[config.mk]
export PLATFORM = asap7
export DESIGN_NAME = uart_fifo_core
export DESIGN_NICKNAME = d
export VERILOG_FILES = /design/src/rtl/uart_fifo_core.sv
export SDC_FILE = /design/constraint.sdc
export NUM_CORES = 1
export LEC_CHECK = 0
export ABC_AREA = 1
export BUFFER_PORTS_ARGS = -buffer_cell BUFx2_ASAP7_75t_R
export CAP_MARGIN = 20
export CORE_MARGIN = 1.5
export CORE_UTILIZATION = 55
export CORNER = WC
export DETAILED_ROUTE_END_ITERATION = 7
export PLACE_DENSITY = 0.73
export RECOVER_POWER = 25
export SYNTH_ARGS = -nofsm -noshare
export SYNTH_HDL_FRONTEND = slang
export SYNTH_SLANG_ARGS = --single-unit
[constraint.sdc]
# times in ps, capacitances in fF
create_clock -name clk -period 790 [get_ports clk]
set_clock_uncertainty 20 [all_clocks]
set_input_delay 158 -clock clk [delete_from_list [all_inputs] [get_ports clk]]
set_output_delay 158 -clock clk [all_outputs]
set_load 1 [all_outputs]
[src/rtl/uart_fifo_core.sv]
// Buffered UART: TX FIFO, start/data/stop transmitter and oversampled receiver.
// Optional even parity in both directions when UART_PARITY_EN is defined.
module uart_fifo_core #(
  parameter int unsigned CLK_HZ     = 50_000_000,
  parameter int unsigned DATA_BITS  = 8,
  parameter int unsigned TX_DEPTH   = 8,
  parameter int unsigned OVERSAMPLE = 16
) (
  input  logic                 clk,
  input  logic                 rst,
  input  logic [3:0]           baud_sel,
  input  logic                 wr_i,
  input  logic [DATA_BITS-1:0] dat_i,
  output logic                 tx_full,
  output logic                 tx_busy,
  output logic                 tx,
  input  logic                 rx,
  output logic                 rx_valid,
  output logic [DATA_BITS-1:0] rx_data,
  output logic                 rx_busy,
  output logic                 rx_err
);

  localparam int unsigned AW  = (TX_DEPTH > 1) ? $clog2(TX_DEPTH) : 1;
  localparam int unsigned OSW = $clog2(OVERSAMPLE);
  localparam logic [OSW-1:0] OS_LAST  = OSW'(OVERSAMPLE - 1);
  localparam logic [OSW-1:0] OS_HALF  = OSW'(OVERSAMPLE / 2 - 1);
  localparam logic [2:0]     LAST_BIT = 3'(DATA_BITS - 1);
  localparam logic [AW:0]    FULL_CNT = TX_DEPTH[AW:0];

  function automatic int unsigned calc_div(input int unsigned rate);
    int unsigned d;
    d = CLK_HZ / (rate * OVERSAMPLE);
    return (d == 0) ? 1 : d;
  endfunction

  localparam logic [31:0] DIV_1200   = calc_div(1200);
  localparam logic [31:0] DIV_2400   = calc_div(2400);
  localparam logic [31:0] DIV_4800   = calc_div(4800);
  localparam logic [31:0] DIV_9600   = calc_div(9600);
  localparam logic [31:0] DIV_19200  = calc_div(19200);
  localparam logic [31:0] DIV_38400  = calc_div(38400);
  localparam logic [31:0] DIV_57600  = calc_div(57600);
  localparam logic [31:0] DIV_115200 = calc_div(115200);
  localparam logic [31:0] DIV_230400 = calc_div(230400);
  localparam logic [31:0] DIV_460800 = calc_div(460800);

`ifdef UART_PARITY_EN
  typedef enum logic [2:0] {IDLE, START, DATA, PARITY, STOP} state_t;
`else
  typedef enum logic [1:0] {IDLE, START, DATA, STOP} state_t;
`endif

  state_t r_tx_state, r_rx_state;

  // ---------------- baud select and tick generator ----------------
  logic [3:0]  r_baud;
  logic [31:0] w_div;
  logic [31:0] r_div_cnt;
  logic        w_tick;

  always_comb begin
    w_div = DIV_9600;
    case (r_baud)
      4'd0:    w_div = DIV_1200;
      4'd1:    w_div = DIV_2400;
      4'd2:    w_div = DIV_4800;
      4'd3:    w_div = DIV_9600;
      4'd4:    w_div = DIV_19200;
      4'd5:    w_div = DIV_38400;
      4'd6:    w_div = DIV_57600;
      4'd7:    w_div = DIV_115200;
      4'd8:    w_div = DIV_230400;
      4'd9:    w_div = DIV_460800;
      default: w_div = DIV_9600;
    endcase
  end

  // >= keeps the counter bounded when a smaller divisor is selected mid-count
  assign w_tick = (r_div_cnt >= w_div - 32'd1);

  always_ff @(posedge clk) begin
    if (!rst) begin
      r_div_cnt <= '0;
      r_baud    <= 4'd3;
    end else begin
      r_div_cnt <= w_tick ? '0 : r_div_cnt + 32'd1;
      if (r_tx_state == IDLE && r_rx_state == IDLE)
        r_baud <= baud_sel;
    end
  end

  // ---------------- TX FIFO ----------------
  logic [DATA_BITS-1:0] r_mem [TX_DEPTH];
  logic [AW-1:0]        r_wptr, r_rptr;
  logic [AW:0]          r_cnt;
  logic                 w_full, w_empty, w_push, w_pop;
  logic [DATA_BITS-1:0] w_fifo_dout;

  assign w_full      = (r_cnt == FULL_CNT);
  assign w_empty     = (r_cnt == '0);
  assign w_push      = wr_i & ~w_full;
  assign w_fifo_dout = r_mem[r_rptr];

  always_ff @(posedge clk) begin
    if (w_push)
      r_mem[r_wptr] <= dat_i;
  end

  always_ff @(posedge clk) begin
    if (!rst) begin
      r_wptr <= '0;
      r_rptr <= '0;
      r_cnt  <= '0;
    end else begin
      if (w_push) r_wptr <= r_wptr + 1'b1;
      if (w_pop)  r_rptr <= r_rptr + 1'b1;
      case ({w_push, w_pop})
        2'b10:   r_cnt <= r_cnt + 1'b1;
        2'b01:   r_cnt <= r_cnt - 1'b1;
        default: r_cnt <= r_cnt;
      endcase
    end
  end

  // ---------------- transmitter ----------------
  logic [OSW-1:0]       r_tx_tcnt;
  logic [2:0]           r_tx_bit;
  logic [DATA_BITS-1:0] r_tx_sh;
  logic                 r_tx_arm;
  logic                 r_tx;
  logic                 w_tx_bit_end;

  assign w_tx_bit_end = w_tick & (r_tx_tcnt == OS_LAST);
  assign w_pop = ~w_empty & ((r_tx_state == IDLE) |
                             ((r_tx_state == STOP) & w_tx_bit_end));

`ifdef UART_PARITY_EN
  logic r_tx_par;
  always_ff @(posedge clk) begin
    if (!rst)
      r_tx_par <= 1'b0;
    else if (w_pop)
      r_tx_par <= ^w_fifo_dout;
  end
`endif

  // r_tx_arm holds a freshly popped frame until the next tick so the start bit
  // is a full OVERSAMPLE ticks long; back-to-back frames skip the wait.
  always_ff @(posedge clk) begin
    if (!rst) begin
      r_tx_state <= IDLE;
      r_tx       <= 1'b1;
      r_tx_tcnt  <= '0;
      r_tx_bit   <= '0;
      r_tx_sh    <= '0;
      r_tx_arm   <= 1'b0;
    end else begin
      case (r_tx_state)
        IDLE: begin
          if (w_pop) begin
            r_tx_sh    <= w_fifo_dout;
            r_tx_arm   <= 1'b1;
            r_tx_tcnt  <= '0;
            r_tx_state <= START;
          end
        end
        START: begin
          if (w_tick) begin
            if (r_tx_arm) begin
              r_tx_arm  <= 1'b0;
              r_tx      <= 1'b0;
              r_tx_tcnt <= '0;
            end else if (r_tx_tcnt == OS_LAST) begin
              r_tx_tcnt  <= '0;
              r_tx       <= r_tx_sh[0];
              r_tx_sh    <= r_tx_sh >> 1;
              r_tx_bit   <= '0;
              r_tx_state <= DATA;
            end else begin
              r_tx_tcnt <= r_tx_tcnt + 1'b1;
            end
          end
        end
        DATA: begin
          if (w_tx_bit_end) begin
            r_tx_tcnt <= '0;
            if (r_tx_bit == LAST_BIT) begin
`ifdef UART_PARITY_EN
              r_tx       <= r_tx_par;
              r_tx_state <= PARITY;
`else
              r_tx       <= 1'b1;
              r_tx_state <= STOP;
`endif
            end else begin
              r_tx_bit <= r_tx_bit + 1'b1;
              r_tx     <= r_tx_sh[0];
              r_tx_sh  <= r_tx_sh >> 1;
            end
          end else if (w_tick) begin
            r_tx_tcnt <= r_tx_tcnt + 1'b1;
          end
        end
`ifdef UART_PARITY_EN
        PARITY: begin
          if (w_tx_bit_end) begin
            r_tx_tcnt  <= '0;
            r_tx       <= 1'b1;
            r_tx_state <= STOP;
          end else if (w_tick) begin
            r_tx_tcnt <= r_tx_tcnt + 1'b1;
          end
        end
`endif
        STOP: begin
          if (w_tx_bit_end) begin
            r_tx_tcnt <= '0;
            if (w_pop) begin
              r_tx_sh    <= w_fifo_dout;
              r_tx_arm   <= 1'b0;
              r_tx       <= 1'b0;
              r_tx_state <= START;
            end else begin
              r_tx_state <= IDLE;
            end
          end else if (w_tick) begin
            r_tx_tcnt <= r_tx_tcnt + 1'b1;
          end
        end
        default: r_tx_state <= IDLE;
      endcase
    end
  end

  // ---------------- receiver ----------------
  logic                 r_rx_s1, r_rx_s2, r_rx_prev;
  logic                 w_rx_fall, w_rx_sample;
  logic [OSW-1:0]       r_rx_tcnt;
  logic [2:0]           r_rx_bit;
  logic [DATA_BITS-1:0] r_rx_sh;
  logic [DATA_BITS-1:0] r_rx_data;
  logic                 r_rx_valid, r_rx_err;

  assign w_rx_fall   = r_rx_prev & ~r_rx_s2;
  assign w_rx_sample = w_tick & (r_rx_tcnt == OS_LAST);

  always_ff @(posedge clk) begin
    if (!rst) begin
      r_rx_s1   <= 1'b1;
      r_rx_s2   <= 1'b1;
      r_rx_prev <= 1'b1;
    end else begin
      r_rx_s1   <= rx;
      r_rx_s2   <= r_rx_s1;
      r_rx_prev <= r_rx_s2;
    end
  end

`ifdef UART_PARITY_EN
  logic r_rx_pbit;
`endif

  always_ff @(posedge clk) begin
    if (!rst) begin
      r_rx_state <= IDLE;
      r_rx_tcnt  <= '0;
      r_rx_bit   <= '0;
      r_rx_sh    <= '0;
      r_rx_data  <= '0;
      r_rx_valid <= 1'b0;
      r_rx_err   <= 1'b0;
`ifdef UART_PARITY_EN
      r_rx_pbit  <= 1'b0;
`endif
    end else begin
      r_rx_valid <= 1'b0;
      case (r_rx_state)
        IDLE: begin
          if (w_rx_fall) begin
            r_rx_tcnt  <= '0;
            r_rx_state <= START;
          end
        end
        START: begin
          if (w_tick) begin
            if (r_rx_tcnt == OS_HALF) begin
              r_rx_tcnt <= '0;
              r_rx_bit  <= '0;
              r_rx_state <= r_rx_s2 ? IDLE : DATA;
            end else begin
              r_rx_tcnt <= r_rx_tcnt + 1'b1;
            end
          end
        end
        DATA: begin
          if (w_rx_sample) begin
            r_rx_tcnt <= '0;
            r_rx_sh   <= {r_rx_s2, r_rx_sh[DATA_BITS-1:1]};
            if (r_rx_bit == LAST_BIT) begin
`ifdef UART_PARITY_EN
              r_rx_state <= PARITY;
`else
              r_rx_state <= STOP;
`endif
            end else begin
              r_rx_bit <= r_rx_bit + 1'b1;
            end
          end else if (w_tick) begin
            r_rx_tcnt <= r_rx_tcnt + 1'b1;
          end
        end
`ifdef UART_PARITY_EN
        PARITY: begin
          if (w_rx_sample) begin
            r_rx_tcnt  <= '0;
            r_rx_pbit  <= r_rx_s2;
            r_rx_state <= STOP;
          end else if (w_tick) begin
            r_rx_tcnt <= r_rx_tcnt + 1'b1;
          end
        end
`endif
        STOP: begin
          if (w_rx_sample) begin
            r_rx_tcnt  <= '0;
            r_rx_data  <= r_rx_sh;
            r_rx_valid <= 1'b1;
`ifdef UART_PARITY_EN
            r_rx_err   <= ~r_rx_s2 | (r_rx_pbit ^ (^r_rx_sh));
`else
            r_rx_err   <= ~r_rx_s2;
`endif
            r_rx_state <= IDLE;
          end else if (w_tick) begin
            r_rx_tcnt <= r_rx_tcnt + 1'b1;
          end
        end
        default: r_rx_state <= IDLE;
      endcase
    end
  end

  assign tx       = r_tx;
  assign tx_full  = w_full;
  assign tx_busy  = (r_tx_state != IDLE) | ~w_empty;
  assign rx_valid = r_rx_valid;
  assign rx_data  = r_rx_data;
  assign rx_err   = r_rx_err;
  assign rx_busy  = (r_rx_state != IDLE);

endmodule

==> results of run 1 <==
## worst max-delay path, stage by stage (launching register included)
cell and delay (ps):
DFFHQNx1 97, BUFx2 44, AND2x2 51, NAND2x1 32, NOR2x1 34, AOI21x1 35, OAI21x1 28, OAI21x1 27
NOR3x1 27, OAI21x1 24, AOI21x1 26, OAI21x1 32, AOI21x1 26, NAND3x1 31, INVx1 27, FAx1 45
BUFx3 42, OAI21x1 17, NAND2x1 28, OAI21x1 19, NOR2x1 22
## final timing paths
path,to,slack (ps)
hold / removal,r_rx_s2$_SDFF_PN1_,41
hold reg to reg,r_rx_s2$_SDFF_PN1_,41
setup / recovery,r_cnt[2]$_SDFFE_PN0P_,27
setup reg to reg,r_cnt[2]$_SDFFE_PN0P_,27
## cell usage after synthesis (all sizes together) (10+ instances only)
cell type,number,area (µm²)
OR3,15,1.31
AND2,45,4.05
AO21,158,13.8
NAND2,121,11.1
DFFHQN,174,50.7
OA211,15,1.75
NOR3,10,1.60
OAI21,47,5.48
NAND3,13,2.22
NOR2,124,11.3
OA21,54,5.51
INV,151,6.68
AND3,68,5.95
AOI21,58,6.77
BUF,60,5.28
## report_power, final
group | internal (µW) | switching [µW]
clock | 95.8 | 94.4
sequential | 294 | 35.0
combinational | 176 | 194
## cell type report
type / count / area, µm² / share of cell area (%)
Tap cell: 116 / 3.38 / 2.25
Clock inverter: 13 / 3.75 / 2.50
Inverter: 151 / 6.71 / 4.47
Clock buffer: 19 / 4.01 / 2.67
Multi-Input combinational cell: 765 / 76.2 / 50.7
Sequential cell: 174 / 50.7 / 33.8
Timing Repair Buffer: 73 / 5.39 / 3.59
## flip-flops by register name (all words and copies together), names as in the netlist, 3 cells and up, named ones only
name,count
r_tx_tcnt,4
r_tx_bit,3
w_div,12
r_rptr,3
r_rx_tcnt,4
r_cnt,4
r_wptr,3
rx_data,8
r_rx_bit,3
r_rx_sh,8
r_div_cnt,32
r_tx_sh,8
r_mem,64
r_baud,4
## what timing repair did
action,in CTS,in global routing
setup buffers,3,5
endpoints found under the setup margin,1,2
resized for setup,1,2
pin swaps,4,6
## logic make-up (layout without fill, tap and decap cells)
logic type	Yosys count	in the layout	share of synthesized area, %
AND/OR/NAND/NOR	406	406	27.8
adder cells (fa/ha/maj)	2	2	0.242
XOR/XNOR	12	12	1.39
flip-flops	174	174	36.6
buffers and inverters	211	256	8.62
AO/OA/AOI/OAI	345	345	25.4
## through the flow
step	utilization (%)	std cells	setup slack (ps)
3_3_place_gp	57.2	1271	12.3
3_5_place_dp	57.2	1271	2.31
4_1_cts	60.4	1306	10.8
5_1_grt	60.6	1311	-6.76
6_report	60.6	1311	27.5
2_1_floorplan	-	1150	-2.09
## per-layer routing
| metal | share of wire (%) | global-route usage (%) |
|---|---|---|
| M2 | 42 | 18.9 |
| M3 | 51 | 16.9 |
| M4 | 6.1 | 1.75 |
| M5 | 1.3 | 1.62 |
| M6 | 0 | 0 |
| M7 | 0 | 0 |
==> results_dict.tcl, run 1 <==
set metrics [dict create \
    run_status "completed" \
    slew_headroom_pct 16.4 \
    diodes 0 \
    setup_viol 0 \
    startpoint_type "flip-flop" \
    gp_congestion 0.583 \
    p_leak_uw 1.83 \
    drive_above_1_share_pct 22.5 \
    endpoint_kind "flip-flop" \
    cts.reportedPaths.clkPinSlew_ps 28 \
    htreeDepth 4 \
    clk_path_buf_depth 2 \
    critPathLaunch "w_div[0]$_DFF_P_" \
    area_growth_pct 8.22 \
    initial_core_util_pct 56.0 \
    drt_iter0_markers 188 \
    worst_pin_slew_ps 268 \
    hp-start "r_rx_s1$_SDFF_PN1_" \
    peakVddDrop_mv 2.29 \
    drt_wl_total_um 2380 \
    ys.flop_type "DFFHQNx1" \
    cp_max_fo 8 \
    clock_latency_ps 130 \
    dr.pass1.iters 4 \
    die_h_um 18.9 \
    slew_viol_final 0 \
    synthesis.nets 1167 \
    finalCriticalPeriod_ps 763 \
    n_fill_cell 1325 \
    syn_area_um2 139 \
    io_pins 30 \
    grt_overflow 0 \
    r2r_cells 20 \
    portBuffers 29 \
    syn_area_per_cell_um2 0.121 \
    fin_crit_sh_pct 96.5 \
    layout_commonest_cell "DFFHQNx1" \
    max_freq_ghz 1.31 \
    synth.distinct_cells 36 \
    route.detailed.drc 0 \
    wl_m3_um 1200 \
    die_x_um 18.9 \
    grt_pass1_wl_um 3930 \
    syn_inst 1150 \
    nets 1199 \
    r2r_start "w_div[0]$_DFF_P_" \
    holdBufCountCts 0 \
    numCtsBuffers 17 \
    vias 9171 \
    track_usage_pct 8.09 \
    min_path_type "reg2reg" \
    arrival_ps 846 \
    min_delay_path_depth 1 \
    post_dp_cell_area_um2 142 \
    place.detailed.hpwl_um 1720 \
    async_flop_share_pct 0 \
    wl_per_cell_um 1.81 \
    p_total_uw 890 \
    grt_pass1_vias 8521 \
    via_per_inst 7.00 \
    maxCapViolCount 0 \
    wl_m4_um 144 \
    final_cell_mix "174 x DFFHQNx1, 158 x AO21x1, 144 x INVx1" \
    grt_max_degree 36 \
    ys_seq_elements 174 \
    clock-sinks 174 \
    yosys_warnings 1 \
    ys_seq_area_share_pct 36.6 \
    ant_nets 0 \
    die_area_um2 357 \
    wl_m2_um 999 \
    final_area_um2 150 \
    required_ps 873 \
    rows 58 \
    setup-tns-final_ps 0 \
    clockRootBuffer "BUFx4" \
    powerDensity_nw_per_um2 5930 \
    cts_tree "done" \
    path_class "reg2reg" \
    hold_ws_ps 41.1 \
    hold_violations 0 \
    core_area_um2 248 \
]
Power figures use the tool's default switching activity.
==> inputs of run 2 (changes only) <==
Settings changed: CORE_MARGIN 1.5 to 2.5, SLEW_MARGIN set to 30.
==> run 2 against run 1 <==
Compared with the run above:
- die area increased by 22%
- utilization grew 0.86 points
- critical endpoint unchanged
- register-to-register slack lost 15 ps
- routed wire length up 3.6%
- total power is 0.79% higher
- setup slack lost 15 ps
- first-iteration DRC count grew 17%
- critical path type unchanged
- sequential share of layout area is 0.48 points lower
- clock power barely moved
==> results_dict.tcl, run 2 (synthesis results as in run 1) <==
set metrics [dict create \
    run_status "completed" \
    portBuffers 29 \
    layout_commonest_cell "DFFHQNx1" \
    n_fill_cell 1325 \
    die_area_um2 436 \
    drt_wl_total_um 2460 \
    hold_violations 0 \
    drive_above_1_share_pct 23.6 \
    holdBufCountCts 0 \
    wl_m2_um 989 \
    via_per_inst 6.96 \
    rows 58 \
    setup-tns-final_ps 0 \
    nets 1219 \
    final_cell_mix "174 x DFFHQNx1, 158 x AO21x1, 145 x INVx1" \
    htreeDepth 4 \
    cts.reportedPaths.clkPinSlew_ps 29 \
    endpoint_kind "flip-flop" \
    peakVddDrop_mv 2.53 \
    grt_overflow 0 \
    max_freq_ghz 1.29 \
    diodes 0 \
    slew_headroom_pct 21.0 \
    path_buf_inv 3 \
    die_h_um 20.9 \
    route.detailed.drc 0 \
    slew_viol_final 0 \
    cp_slowest_cell "DFFHQNx1" \
    multiInputGateArea_um2 76.1 \
    required_ps 872 \
    grt_pass1_vias 8487 \
    maxCapViolCount 0 \
    core_area_um2 248 \
    wl_m3_um 1230 \
    post_dp_cell_area_um2 143 \
    path_class "reg2reg" \
    area_growth_pct 9.76 \
    critPathMaxStageDelay_ps 102 \
    gp_congestion 0.550 \
    rsz0062_at_grt "yes" \
    grt_max_degree 33 \
    arrival_ps 860 \
    io_pins 30 \
    clockRootBuffer "BUFx4" \
    powerDensity_nw_per_um2 5890 \
    path_common_cell "OAI21x1" \
    cp_max_fo 8 \
    fin_crit_sh_pct 98.5 \
    drt_iter0_markers 220 \
    place.detailed.hpwl_um 1800 \
    final_area_um2 152 \
    track_usage_pct 6.74 \
    die_x_um 20.9 \
    worst_pin_slew_ps 253 \
    hold_ws_ps 45.4 \
    clk_path_buf_depth 2 \
    grt_pass1_wl_um 3940 \
    dr.pass1.iters 4 \
    path_cells "NAND2x2 -> NOR2x2 -> NAND2x2 -> NOR2x2 -> NAND2x2 -> BUFx3 -> NAND2x1 -> AO21x1 -> NOR2x2 -> NAND2x1 -> AND2x2 -> OAI21x1 -> OAI21x1 -> AOI21x1 -> NAND3x1 -> INVx1 -> FAx1 -> BUFx3 -> OAI21x1 -> NAND2x1 -> OAI21x1 -> NOR2x1" \
    initial_core_util_pct 56.0 \
    p_leak_uw 1.89 \
    regArea_um2 50.7 \
    wl_m4_um 205 \
    wl_per_cell_um 1.85 \
    finalCriticalPeriod_ps 778 \
    min_path_type "in2reg" \
    vias 9259 \
    clock-sinks 174 \
    clock_latency_ps 129 \
    startpoint_type "flip-flop" \
    ant_nets 0 \
    cts_tree "done" \
    critical-path-top-delay-family "simple AND/OR/NAND/NOR gates" \
    setup_viol 0 \
    numCtsBuffers 17 \
    largest_reg_flops 64 \
    regMostFlops "r_mem" \
]
run 2: timing repair:
item / 4_1_cts / 5_1_grt
pin swaps: 1 / 13
endpoints found under the setup margin: 1 / 5
setup buffers: 3 / 10
resized for setup: 0 / 0
run 2: cell type report:
class | instances | share of cell area, %
clock inverter | 14 | 2.70
timing repair buffer | 93 | 4.89
sequential | 174 | 33.3
tap | 116 | 2.22
clock buffer | 18 | 2.50
inverter | 151 | 4.39
multi-input combinational | 765 | 50.0
run 2: final timing paths:
kind / startpoint / end / slack, ps / cells past startpoint
worst max register to register: w_div[1]$_DFF_P_ / r_cnt[2]$_SDFFE_PN0P_ / 12 / 22
worst max-delay path: w_div[1]$_DFF_P_ / r_cnt[2]$_SDFFE_PN0P_ / 12 / 22
worst min register to register: r_rx_s1$_SDFF_PN1_ / r_rx_s2$_SDFF_PN1_ / 48 / 1
worst min-delay path: rx / r_rx_s1$_SDFF_PN1_ / 45 / 2
run 2: through the flow:
| step | total power [µW] | utilization [%] | cells | setup WS (ps) |
|---|---|---|---|---|
| after global placement | 701 | 57.1 | 1267 | 25.1 |
| final | 897 | 61.5 | 1331 | 12.2 |
| after floorplan | 663 | - | 1150 | -2.09 |
| after global routing | 928 | 61.5 | 1331 | -19.3 |
| after detailed placement | 705 | 57.8 | 1284 | 13.9 |
| after CTS | 894 | 61.1 | 1319 | 1.52 |
run 2: metal layers:
metal	vias up	part of all wire [%]	track usage, %
M1	3847	-	-
M2	5027	40	15.5
M3	349	50	14.0
M4	36	8.3	1.77
M5	0	1.3	1.22
M6	0	0	0
M7	-	0	0
run 2: power by group:
part	switching [µW]	leakage, µW	internal [µW]
Combinational	195	1.27	179
Sequential	35.2	0.501	294
Clock	98.5	0.118	94.3
Total	328	1.89	567
